$ cat src/rtl/id_ex_stage.sv
// Decode/execute pipeline register: decodes one instruction into ALU operands and opcode,
// and holds them behind a valid/ready handshake. Optional macro ID_EX_FWD_EN adds the EX/MEM forward path.
module id_ex_stage #(
    parameter bit ILLEGAL_KILL = 1'b1
) (
    input  logic        clk,
    input  logic        rst_n,
    input  logic        flush,
    input  logic        in_valid,
    output logic        in_ready,
    input  logic [31:0] instr,
    input  logic [31:0] pc,
    input  logic [31:0] rs1_data,
    input  logic [31:0] rs2_data,
`ifdef ID_EX_FWD_EN
    input  logic        fwd_valid,
    input  logic [4:0]  fwd_rd,
    input  logic [31:0] fwd_data,
`endif
    output logic        out_valid,
    input  logic        out_ready,
    output logic [31:0] dataA,
    output logic [31:0] dataB,
    output logic [2:0]  alu_op,
    output logic [1:0]  cmp_sel,
    output logic [2:0]  funct3,
    output logic [4:0]  rd,
    output logic        reg_write,
    output logic        illegal
);
    localparam logic [6:0] OPC_OP = 7'b0110011, OPC_IMM = 7'b0010011, OPC_LUI = 7'b0110111,
                           OPC_AUIPC = 7'b0010111, OPC_JAL = 7'b1101111, OPC_JALR = 7'b1100111,
                           OPC_LOAD = 7'b0000011, OPC_STORE = 7'b0100011, OPC_BRANCH = 7'b1100011;
    localparam logic [2:0] ALU_ADD = 3'b000, ALU_SUB = 3'b001, ALU_OR = 3'b010, ALU_XOR = 3'b011,
                           ALU_AND = 3'b100, ALU_SRA = 3'b101, ALU_SRL = 3'b110, ALU_SLL = 3'b111;

    logic [6:0]  opcode, funct7;
    logic [2:0]  f3;
    logic [4:0]  rd_f, rs1_f, rs2_f;
    logic [31:0] imm_i, imm_s, imm_u, src1, src2, b_full;
    logic [4:0]  shamt;
    logic [31:0] d_a, d_b;
    logic [2:0]  d_op;
    logic [1:0]  d_cmp;
    logic        d_wr, d_ill, d_arith, d_alt, capture;

    assign opcode = instr[6:0];
    assign rd_f   = instr[11:7];
    assign f3     = instr[14:12];
    assign rs1_f  = instr[19:15];
    assign rs2_f  = instr[24:20];
    assign funct7 = instr[31:25];
    assign imm_i  = {{20{instr[31]}}, instr[31:20]};
    assign imm_s  = {{20{instr[31]}}, instr[31:25], instr[11:7]};
    assign imm_u  = {instr[31:12], 12'h000};

`ifdef ID_EX_FWD_EN
    assign src1 = (fwd_valid && fwd_rd != 5'd0 && fwd_rd == rs1_f) ? fwd_data : rs1_data;
    assign src2 = (fwd_valid && fwd_rd != 5'd0 && fwd_rd == rs2_f) ? fwd_data : rs2_data;
`else
    assign src1 = rs1_data;
    assign src2 = rs2_data;
`endif

    // OP and OP-IMM share the funct3 decode; they differ in B source, shift amount and bit30 use
    assign b_full = (opcode == OPC_OP) ? src2 : imm_i;
    assign shamt  = (opcode == OPC_OP) ? src2[4:0] : rs2_f;
    assign d_alt  = instr[30] && ((opcode == OPC_OP) || (f3 == 3'b101));

    always_comb begin
        d_a     = '0;
        d_b     = '0;
        d_op    = ALU_ADD;
        d_cmp   = 2'b00;
        d_wr    = 1'b0;
        d_ill   = 1'b0;
        d_arith = 1'b0;
        case (opcode)
            OPC_OP:     if (funct7 == 7'b0000000 || funct7 == 7'b0100000) d_arith = 1'b1;
                        else d_ill = 1'b1;
            OPC_IMM:    d_arith = 1'b1;
            OPC_LUI:    begin d_b = imm_u; d_wr = 1'b1; end
            OPC_AUIPC:  begin d_a = pc; d_b = imm_u; d_wr = 1'b1; end
            OPC_JAL,
            OPC_JALR:   begin d_a = pc; d_b = 32'd4; d_wr = 1'b1; end
            OPC_LOAD:   begin d_a = src1; d_b = imm_i; d_wr = 1'b1; end
            OPC_STORE:  begin d_a = src1; d_b = imm_s; end
            OPC_BRANCH: begin d_a = src1; d_b = src2; d_op = ALU_SUB; d_cmp = 2'b11; end
            default:    d_ill = 1'b1;
        endcase
        if (d_arith) begin
            d_a  = src1;
            d_b  = b_full;
            d_wr = 1'b1;
            case (f3)
                3'b000: d_op = d_alt ? ALU_SUB : ALU_ADD;
                3'b001: begin d_op = ALU_SLL; d_b = {27'b0, shamt}; end
                3'b010: begin d_op = ALU_SUB; d_cmp = 2'b01; end
                3'b011: begin d_op = ALU_SUB; d_cmp = 2'b10; end
                3'b100: d_op = ALU_XOR;
                3'b101: begin d_op = d_alt ? ALU_SRA : ALU_SRL; d_b = {27'b0, shamt}; end
                3'b110: d_op = ALU_OR;
                default: d_op = ALU_AND;
            endcase
        end
        if (rd_f == 5'd0) d_wr = 1'b0;
    end

    assign in_ready = !out_valid || out_ready;
    assign capture  = in_valid && in_ready && !flush;

    always_ff @(posedge clk or negedge rst_n) begin
        if (!rst_n) begin
            out_valid <= 1'b0;
            dataA     <= '0;
            dataB     <= '0;
            alu_op    <= ALU_ADD;
            cmp_sel   <= 2'b00;
            funct3    <= '0;
            rd        <= '0;
            reg_write <= 1'b0;
            illegal   <= 1'b0;
        end else if (flush) begin
            out_valid <= 1'b0;
            illegal   <= 1'b0;
        end else if (capture) begin
            out_valid <= ILLEGAL_KILL ? !d_ill : 1'b1;
            dataA     <= d_a;
            dataB     <= d_b;
            alu_op    <= d_op;
            cmp_sel   <= d_cmp;
            funct3    <= f3;
            rd        <= rd_f;
            reg_write <= d_wr;
            illegal   <= d_ill;
        end else if (out_valid && out_ready) begin
            out_valid <= 1'b0;
        end
    end
endmodule

$ cat config.mk
export PLATFORM = ihp-sg13g2
export DESIGN_NAME = id_ex_stage
export DESIGN_NICKNAME = d
export VERILOG_FILES = /design/src/rtl/id_ex_stage.sv
export SDC_FILE = /design/constraint.sdc
export NUM_CORES = 1
export LEC_CHECK = 0
export BUFFER_PORTS_ARGS = -buffer_cell sg13g2_buf_2
export CAP_MARGIN = 10
export CORE_ASPECT_RATIO = 1.4
export CORE_MARGIN = 20
export CORE_UTILIZATION = 45
export CTS_CLUSTER_DIAMETER = 200
export CTS_CLUSTER_SIZE = 5
export DETAILED_ROUTE_END_ITERATION = 6
export PLACE_DENSITY = 0.84
export SLEW_MARGIN = 40
export SYNTH_ARGS = -nofsm -noshare
export SYNTH_HDL_FRONTEND = slang
export SYNTH_SLANG_ARGS = --single-unit
$ cat constraint.sdc
create_clock -name clk -period 1.2 [get_ports clk]
set_input_delay 0.06 -clock clk [delete_from_list [all_inputs] [get_ports clk]]
set_output_delay 0.06 -clock clk [all_outputs]
set_load 0.05 [all_outputs]
Word level (Yosys, flattened, before mapping)

Cells that the tools add are included.

Register bits after elaboration: 80
Output and inout port bits: 81
Bits of input ports: 133
Logic and storage cells: 77

Bitwise logic cells: 1
Equality and inequality tests: 16
Multiplexer cells: 27
Reduce and logical (&&, ||, !) cells: 24

Operators by type and width:

| operator                                                        | number |
|---|---|
| 32-bit one-hot mux with 5 select lines                          | 1 |
| 32-bit two-way mux                                              | 4 |
| 32-bit one-hot mux with 2 select lines                          | 1 |
| 7-bit by 6-bit == test with 1-bit output, second input constant | 4 |
| 7-bit == test, second input constant                            | 3 |
| 3-bit one-hot mux with 6 select lines                           | 1 |
| 7-bit by 5-bit == test with 1-bit output, second input constant | 2 |
| 1-bit two-way mux                                               | 12 |
| 3-bit == test, second input constant                            | 3 |
| 2-bit OR reduction                                              | 4 |
| 8-bit OR reduction                                              | 1 |
| 7-bit by 2-bit == test with 1-bit output, second input constant | 1 |
| 7-bit logical NOT                                               | 1 |
| 3-bit by 2-bit == test with 1-bit output, second input constant | 2 |
| 2-bit two-way mux                                               | 3 |
| 3-bit OR reduction                                              | 2 |
| 5-bit logical NOT                                               | 1 |
| 5-bit two-way mux                                               | 1 |
| 5-bit OR reduction                                              | 1 |
| 1-bit logical AND                                               | 4 |
| 1-bit one-hot mux with 2 select lines                           | 2 |
| 2-bit one-hot mux with 2 select lines                           | 1 |
| 3-bit by 1-bit == test with 1-bit output, second input constant | 1 |
| 1-bit logical NOT                                               | 3 |
| 7 further kinds                                                 | 9 |

Longest topological paths before layout

Gate-level depths: netlist of the first run.

Depth in word-level cells: 7
Depth in mapped cells: 7
Depth with buffers taken out: 5

Least setup slack after synthesis of the first run

Ideal clock, no wire load.

Path type: flip-flop to flip-flop
From: reg out_valid
To: reg dataB[12]
Setup slack: -0.228 ns
Stages on the path, launching flop included: 8
Data required time: 1.074 ns
Setup time: 0.126 ns
Data arrival time: 1.303 ns
Buffers on the path: 2
Period minus slack after synthesis: 1.428 ns
Cell sequence: dfrbpq_1 -> nand2b_1 -> and2_1 -> buf_1 -> o21ai_1 -> buf_1 -> a221oi_1 -> a21oi_1

Word-level cells in the longest chain between the ends: 5

Ends and longest elaborated chain:

| item                                 | RTL line | source |
|---|---|---|
| from (decl)                          | 20       | `output logic out_valid,` |
| from (signal assigned)               | 127      | `out_valid <= ILLEGAL_KILL ? !d_ill : 1'b1;` |
| 1-bit logical NOT                    | 109      | `assign in_ready = !out_valid \|\| out_ready;` |
| 1-bit logical OR                     | 109      |  |
| named net in_ready                   | 10       | `output logic in_ready,` |
| 1-bit logical AND (2 in a row)       | 110      | `assign capture = in_valid && in_ready && !flush;` |
| 2-bit AND reduction (no source line) | --       |  |
| to (signal assigned)                 | 116      | `dataB <= '0;` |
| to (signal assigned)                 | 129      | `dataB <= d_b;` |
| to (decl)                            | 23       | `output logic [31:0] dataB,` |

The timed path passes the listed nets, and every way through them passes these cells.
A chain may end at the register's enable or synchronous reset.

Worst setup path after layout of the first run

From: in in_valid
To: reg dataA[21]

Word-level cells in the longest chain between the ends: 3

Ends and longest elaborated chain:

| item                                 | RTL line | source |
|---|---|---|
| from (decl)                          | 9        | `input logic in_valid,` |
| 1-bit logical AND (2 in a row)       | 110      |  |
| 2-bit AND reduction (no source line) | --       |  |
| to (signal assigned)                 | 115      | `dataA <= '0;` |
| to (signal assigned)                 | 128      | `dataA <= d_a;` |
| to (decl)                            | 22       | `output logic [31:0] dataA,` |

No other way between the ends.

==> results.cfg, run 1 <==
[worst_setup_path]
cp_max_fo = 8
regToRegSetupSlack_ps = 120
path_class = in2reg
required_ps = 1370
r2r-start = out_valid
rr_endpoint = dataA[21]
reg2reg_depth = 7
critPathCaptureType = flop
startpoint_type = primary input
crit_arrival_ps = 1350

[floorplanning]
start_util_pct = 46.35
row_count = 38
core_um2 = 15100
dieArea_um2 = 27270
taps = 0
ios = 214
die_w_um = 145.4
die_y_um = 187.6

[hold_path]
hold_path_class = in2reg
min_to = dataB[26]
hold_depth = 3
hold_path_startpoint = rs2_data[26]

[synth]
syn-cell-area_um2 = 6998
synth.net_count = 531
synth_cell_type_count = 29
synth.top_cell.area_share_pct = 56.02
synth_top_area_cell = dfrbpq_1
syn_inst = 398
yosys_warnings = 1
yosys_most_used_dff = dfrbpq_1
ys_ff_latch = 80
synth_seq_area_share_pct = 56.02
avgSynthCellArea_um2 = 17.58
ys_top_cells_by_area = dfrbpq_1, nand2_1, a22oi_1

[grt]
antenna_found_initial = 0
grt_usage_pct = 13.28
grt_pass1_vias = 4917
grt_max_degree = 17
grt_first_pass_wirelength_um = 39080
grt_overflow = 0

[clock_tree]
insertion_delay_ps = 290
cts.clk_slew.worst_paths_ps = 30
cts_tree = done
h-tree-depth = 4
cts_made_buffers = 17
clk_path_buf_depth = 2
root_buffer = buf_8
cts.sinks = 80

[sta]
max-slew-margin-rel_pct = 90.17
finalHoldViolCount = 0
finalSetupViolations = 0
finalCritPeriodShare_pct = 97.82
slew_viol_final = 0
hold_slack_ps = 14.09
tightest_slew_ps = 246.4
tns_ps = 0
fin_worst_skew_ps = 4.778
max_freq_mhz = 851.9
drv_fanout = 1
layout_min_cycle_time_ps = 1174

[place]
dp_hpwl_um = 17050
place_area_um2 = 9119
routabilityCongestion = 0.6278
port_buffers = 213

[finish]
multi_input_area_um2 = 2616
areaGrowthSynthToFinish_pct = 70.99
drive_gt1_share_pct = 32.83
antenna_cells = 0
post-route-util_pct = 79.25
seq_area_um2 = 3921
mostFrequentLayoutCells = buf_2, dlygate4sd3_1, dfrbpq_1
fin_area_um2 = 11970
final_nets = 921
nFillCells = 527
final_common_cell = buf_2

[flow_run]
drv_cap = 0

[drt]
wl_per_cell_um = 34.23
viasPerCell = 6.326
vias = 5067
drt_first_iter_violations = 554
drt-total-wl_um = 27420
drcViolationCount = 0
first_pass_iters = 5
postRouteAntennaNets = 0

[power]
power_mw = 8.077
leakagePower_nw = 334.8
p_per_area_nw_per_um2 = 675.0
vdd_drop_max_uv = 9465

[outcome]
status = complete, but fails checks
violations = fanout limit
## worst max-delay path, stage by stage
cell and delay, ps:
dlygate4sd3_1 360, buf_2 90, nor2b_2 120, nand2_2 120
a21oi_2 150, buf_1 150, buf_4 140, nand2_1 80
nand2_1 70
## per-layer routing
layer / vias to the layer above / share of wire, % / wire length, um / track usage (%)
Metal2: 2397 / 51 / 14040 / 35.66
Metal3: 368 / 39 / 10560 / 18.02
Metal4: 21 / 9.8 / 2674 / 1.735
Metal1: 2281 / - / - / -
Metal5: - / 0.54 / 149 / 0.07750
## cells in the mapped netlist (8+ instances only)
library cell	number
nand3_1	8
nand2_1	78
a21oi_1	26
a22oi_1	47
o21ai_1	17
a221oi_1	21
nand2b_1	12
inv_1	33
mux2_1	11
dfrbpq_1	80
buf_1	13
## power breakdown
group | internal (mW) | switching [mW] | total [mW]
registers | 3.80 | 0.0637 | 3.87
clock network | 2.13 | 0.912 | 3.05
logic | 0.518 | 0.645 | 1.16
## sequential cells by signal, indices dropped and copies added, names as in the netlist
signal	count
dataA	32
alu_op	3
rd	5
dataB	32
reg_write	1
cmp_sel	2
funct3	3
illegal	1
out_valid	1
## logic make-up (layout without fill, tap and decap cells)
group / after synthesis / after routing / share of synthesized area (%)
buf+inv: 57 / 460 / 6.795
compound gates: 114 / 114 / 17.82
flops: 80 / 80 / 56.02
mux: 11 / 11 / 2.853
simple gates: 136 / 136 / 16.52
## final cells by class
class,count,share of cell area (%)
clock buffers,32,7.172
flip-flops and latches,80,32.77
inverters,33,1.501
multi-input cells,261,21.86
repair buffers,395,36.69
## worst max-delay path by stage
stage / start / to / slack, ps / cells past startpoint
3_3_place_gp: instr[31] / dataB[31] / 9 / 7
6_report: in_valid / dataA[21] / 30 / 9
3_5_place_dp: instr[31] / dataB[31] / -70 / 7
5_1_grt: in_valid / dataA[21] / -9 / 9
4_1_cts: in_valid / dataA[6] / 10 / 8
2_1_floorplan: out_valid / dataB[12] / -70 / 7
## repair_timing
| item | CTS | global route |
|---|---|---|
| setup buffers | 0 | 10 |
| hold buffers | 114 | 0 |
| gates resized for setup | 0 | 14 |
| hold endpoints to repair | 72 | 0 |
| endpoints found under the setup margin | 0 | 51 |
## through the flow
stage	setup WS, ps	std cells
floorplan	-73.62	398
global placement	9.085	644
detailed placement	-69.69	645
CTS	10.55	791
global route	-8.576	801
finish	26.19	801
Power figures use the tool's default switching activity.
==> run 2: changes to the inputs <==
--- a/config.mk
+++ b/config.mk
@@ -14,6 +14,7 @@
 export CTS_CLUSTER_SIZE = 5
 export DETAILED_ROUTE_END_ITERATION = 6
 export PLACE_DENSITY = 0.84
+export SETUP_SLACK_MARGIN = 0.15
 export SLEW_MARGIN = 40
 export SYNTH_ARGS = -nofsm -noshare
 export SYNTH_HDL_FRONTEND = slang
==> constraint.sdc (replaced) <==
create_clock -name clk -period 1.14 [get_ports clk]
set_input_delay 0.057 -clock clk [delete_from_list [all_inputs] [get_ports clk]]
set_output_delay 0.057 -clock clk [all_outputs]
set_load 0.05 [all_outputs]
==> results.cfg, run 2 (synthesis gave the netlist of run 1 again) <==
[outcome]
status = complete, but fails checks
violations = fanout limit

[power]
power_frac_seq_pct = 47.4
vdd_drop_max_uv = 8601
switching_share_pct = 20.78
p_clk_share_pct = 37.9
p_sw_mw = 1.786
p_comb_share_pct = 14.7
power_mw = 8.598
p_per_area_nw_per_um2 = 696.8
p_int_mw = 6.812
leakagePower_nw = 330.0

[clock_tree]
insertion_delay_ps = 290
cts_tree = done
cts.sinks = 80
clk_path_buf_depth = 2
root_buffer = buf_8
cts.clk_slew.worst_paths_ps = 30
cts_made_buffers = 17
h-tree-depth = 4

[hold_path]
hold_path_startpoint = instr[27]
hold_depth = 3
hold_path_class = in2reg
min_to = dataB[27]

[sta]
finalSetupViolations = 0
layout_min_cycle_time_ps = 1020
slew_viol_final = 0
rsz0062_at_grt = true
finalCritPeriodShare_pct = 89.50
fin_worst_skew_ps = 8.034
tightest_slew_ps = 265.4
drv_fanout = 1
finalHoldViolCount = 0
max_freq_mhz = 980.1
max-slew-margin-rel_pct = 89.41

[drt]
vias = 5355
dr_wl_metal4_um = 3984
first_pass_iters = 4
postRouteAntennaNets = 0
wl_metal3_um = 11470
viasPerCell = 6.587
drt_first_iter_violations = 501
drcViolationCount = 0
wl_per_cell_um = 36.62
wl_metal2_um = 14310
drt-total-wl_um = 29770
top_layer = Metal5

[worst_setup_path]
required_ps = 1290
crit_slowest_cell = nor4_2
critical_path.most_common_cell = buf_2
worstPathCellList = buf_2, nor4_2, nand4_1, a21oi_2, buf_2, a221oi_1, a21oi_1
regToRegSetupSlack_ps = 140
r2r-start = out_valid
startpoint_type = primary input
path_class = in2reg
cp_max_fo = 8
cpPeakStageDelay_ps = 250
reg2reg_depth = 6
rr_endpoint = dataB[9]
crit_arrival_ps = 1170
worst-path-buf-inv = 2
critPathCaptureType = flop
crit_family = simple AND/OR/NAND/NOR gates

[finish]
areaGrowthSynthToFinish_pct = 76.33
mostFrequentLayoutCells = buf_2, dlygate4sd3_1, dfrbpq_1
final_nets = 933
final_common_cell = buf_2
fin_area_um2 = 12340
top_regs = dataA (32), dataB (32), rd (5)
nFillCells = 456
antenna_cells = 0
drive_gt1_share_pct = 36.04

[grt]
grt_usage_pct = 14.34
grt_first_pass_wirelength_um = 42210
grt_max_degree = 17
antenna_found_initial = 0
grt_pass1_vias = 5122
grt_overflow = 0

[floorplanning]
taps = 0
start_util_pct = 46.35
ios = 214
die_y_um = 187.6
dieArea_um2 = 27270
row_count = 38
core_um2 = 15100
die_w_um = 145.4

[place]
place_area_um2 = 9235
port_buffers = 213
routabilityCongestion = 0.6254
dp_hpwl_um = 17640

[flow_run]
drv_cap = 0
## run 2: per-layer routing
layer   vias to the layer above  GRT usage (%)
Metal2                     2558          37.40
Metal3                      483          18.72
Metal1                     2309              -
Metal5                        -              0
Metal4                        5          4.070
## run 2: layout make-up
cell class                 instances  area, um2  share of cell area, %
multi-input combinational        261       2651                  21.48
inverter                          33      179.6                  1.456
timing repair buffer             407       4730                  38.33
clock buffer                      32      858.2                  6.955
sequential                        80       3921                  31.77
## run 2: worst max-delay path by stage
stage / start / to / slack [ps] / cells after the start
6_report: instr[28] / dataB[31] / 120 / 7
5_1_grt: out_valid / dataB[9] / 70 / 6
4_1_cts: out_valid / dataB[24] / 110 / 6
3_5_place_dp: instr[29] / dataA[24] / -130 / 9
3_3_place_gp: instr[3] / dataB[16] / -50 / 8
2_1_floorplan: out_valid / dataB[12] / -130 / 7
## run 2: timing repair
| item | 4_1_cts | 5_1_grt |
|---|---|---|
| hold endpoints to repair | 66 | 0 |
| cloned | 0 | 0 |
| setup buffers | 8 | 10 |
| hold buffers | 112 | 0 |
| endpoints found under the setup margin | 58 | 70 |
| pin swaps | 3 | 13 |
| resized for setup | 17 | 25 |
## run 2: tightest hold or removal path, cell delays in order
cell and delay, ps:
buf_2 70, a221oi_1 70, a21oi_1 40
## run 2: metrics by stage
stage	utilization, %	setup TNS [ps]	worst slack, ps	instances	hold WS [ps]
floorplan	-	-7131	-133.6	398	109.7
global placement	61.12	-665.4	-51.24	650	188.9
detailed placement	61.16	-2679	-132.6	651	185.6
CTS	80.15	0	108.0	803	0.7354
global route	81.72	0	66.33	813	5.958
finish	81.72	0	119.7	813	11.26
## run 2: power groups by stage
| stage | sequential, mW | combinational [mW] | clock (mW) |
|---|---|---|---|
| 6_report | 4.08 | 1.26 | 3.26 |
| 5_1_grt | 4.09 | 1.32 | 3.37 |
| 4_1_cts | 4.07 | 1.19 | 3.21 |
| 3_3_place_gp | 4.09 | 0.922 | 0 |
| 2_1_floorplan | 4.39 | 0.219 | 0 |
| 3_5_place_dp | 4.10 | 0.941 | 0 |
==> run 3: changes to the inputs <==
--- a/config.mk
+++ b/config.mk
@@ -10,6 +10,7 @@
 export CORE_ASPECT_RATIO = 1.4
 export CORE_MARGIN = 20
 export CORE_UTILIZATION = 45
+export CTS_BUF_LIST = sg13g2_buf_16
 export CTS_CLUSTER_DIAMETER = 200
 export CTS_CLUSTER_SIZE = 5
 export DETAILED_ROUTE_END_ITERATION = 6
==> results.cfg, run 3 (synthesis gave the netlist of run 1 again) <==
[outcome]
status = complete, but fails checks
violations = fanout limit

[grt]
grtUsagemetal4_pct = 0.7173
grt_first_pass_wirelength_um = 32750
gr-usage-metal3_pct = 15.97
top_usage_layer = Metal2
metal2_usage_pct = 28.32
grt_usage_pct = 10.86
grt_pass1_vias = 4241
grt_overflow = 0
grt_max_degree = 17
antenna_found_initial = 0

[drt]
viasPerCell = 6.102
dr_wl_metal4_um = 1135
drt-total-wl_um = 22600
wl_per_cell_um = 31.87
postRouteAntennaNets = 0
vias = 4326
drt_first_iter_violations = 326
wl_metal3_um = 9519
first_pass_iters = 5
wl_metal2_um = 11940
drcViolationCount = 0

[worst_setup_path]
path_class = reg2reg
startpoint = out_valid
crit_slowest_cell = dfrbpq_2
crit_arrival_ps = 1070
cpPeakStageDelay_ps = 180
critPathCaptureType = flop
startpoint_type = flop
cp_max_fo = 7
required_ps = 1220
critical_path.most_common_cell = buf_2
r2r-start = out_valid
worstPathCellList = nand2b_2, nand2_2, buf_2, buf_2, buf_2, a21oi_1

[sta]
finalCritPeriodShare_pct = 87.03
max-slew-margin-rel_pct = 89.83
finalHoldViolCount = 0
rsz0062_at_grt = true
tightest_slew_ps = 255.1
tns_ps = 0
finalSetupViolations = 0
drv_fanout = 1
max_freq_mhz = 1008
fin_worst_skew_ps = 8.023
layout_min_cycle_time_ps = 992.2
slew_viol_final = 0

[finish]
mostFrequentLayoutCells = buf_2, dfrbpq_1, nand2_1
antenna_cells = 0
final_common_cell = buf_2
final_nets = 829
areaGrowthSynthToFinish_pct = 52.76
nFillCells = 661
drive_gt1_share_pct = 40.62
top_regs = dataA (32), dataB (32), rd (5)
post-route-util_pct = 70.80

[power]
p_per_area_nw_per_um2 = 767.0
vdd_drop_max_uv = 7937
leakagePower_nw = 378.0

[clock_tree]
insertion_delay_ps = 210
cts.sinks = 80
h-tree-depth = 4
root_buffer = buf_16
cts_made_buffers = 17
clk_path_buf_depth = 2
cts_tree = done
cts.clk_slew.worst_paths_ps = 20

[floorplanning]
start_util_pct = 46.35
row_count = 38
die_w_um = 145.4
core_um2 = 15100
taps = 0
dieArea_um2 = 27270
ios = 214
die_y_um = 187.6

[place]
routabilityCongestion = 0.6254
port_buffers = 213
dp_hpwl_um = 17640

[hold_path]
hold_path_startpoint = pc[7]
hold_path_class = in2reg

[flow_run]
drv_cap = 0
## run 3: area by class of cell
cell class	count	area (um2)	share of cell area [%]
inverter	33	179.6	1.680
multi-input combinational	261	2644	24.73
clock inverter	15	81.65	0.7638
timing repair buffer	303	3094	28.94
clock buffer	17	771.1	7.213
sequential	80	3921	36.68
## run 3: what timing repair did
action                                  in CTS  in global routing
pin swaps                                    5                 17
endpoints found under the setup margin      53                 63
gates cloned                                 0                  0
hold endpoints to repair                    10                  0
hold buffers                                10                  0
setup buffers                                9                  7
resized for setup                           20                 18
## run 3: path summary, 6_finish.rpt
check                            endpoint  slack (ps)  depth (start not counted)
worst min-delay path             dataA[7]          10                          3
worst max-delay path            dataB[24]         150                          6
min in group asynchronous       dataB[28]         200                          2
max in group asynchronous        dataB[8]         630                          3
worst max register to register  dataB[24]         150                          6
worst min register to register  reg_write         280                          2
## run 3: metrics by stage
step	instance area [um2]	instances	hold slack, ps	setup WS (ps)	power [mW]
after detailed placement	9235	651	185.6	-132.6	5.040
final	10690	709	11.76	147.8	8.199
after floorplan	7174	398	109.7	-133.6	4.611
after global placement	9228	650	188.9	-51.24	5.015
after global routing	10690	709	11.88	66.05	8.403
after CTS	10480	702	0.1275	124.6	8.209
## run 3: per-layer routing
metal / vias up / share of wire, %
Metal5: - / 0
Metal4: 0 / 5.0
Metal3: 193 / 42
Metal2: 2039 / 53
Metal1: 2094 / -
## run 3: worst max-delay path: cells and delay by family (launching register included)
family,cells,cell delay (ps)
AOI/OAI and AO/OA,1,90
buffers and inverters,3,440
DFF,1,180
and+or+nand+nor,2,150
## run 3: power by group
part	switching, mW	internal, mW
Combinational	0.622	0.377
Sequential	0.0618	4.01
Clock	0.940	2.19
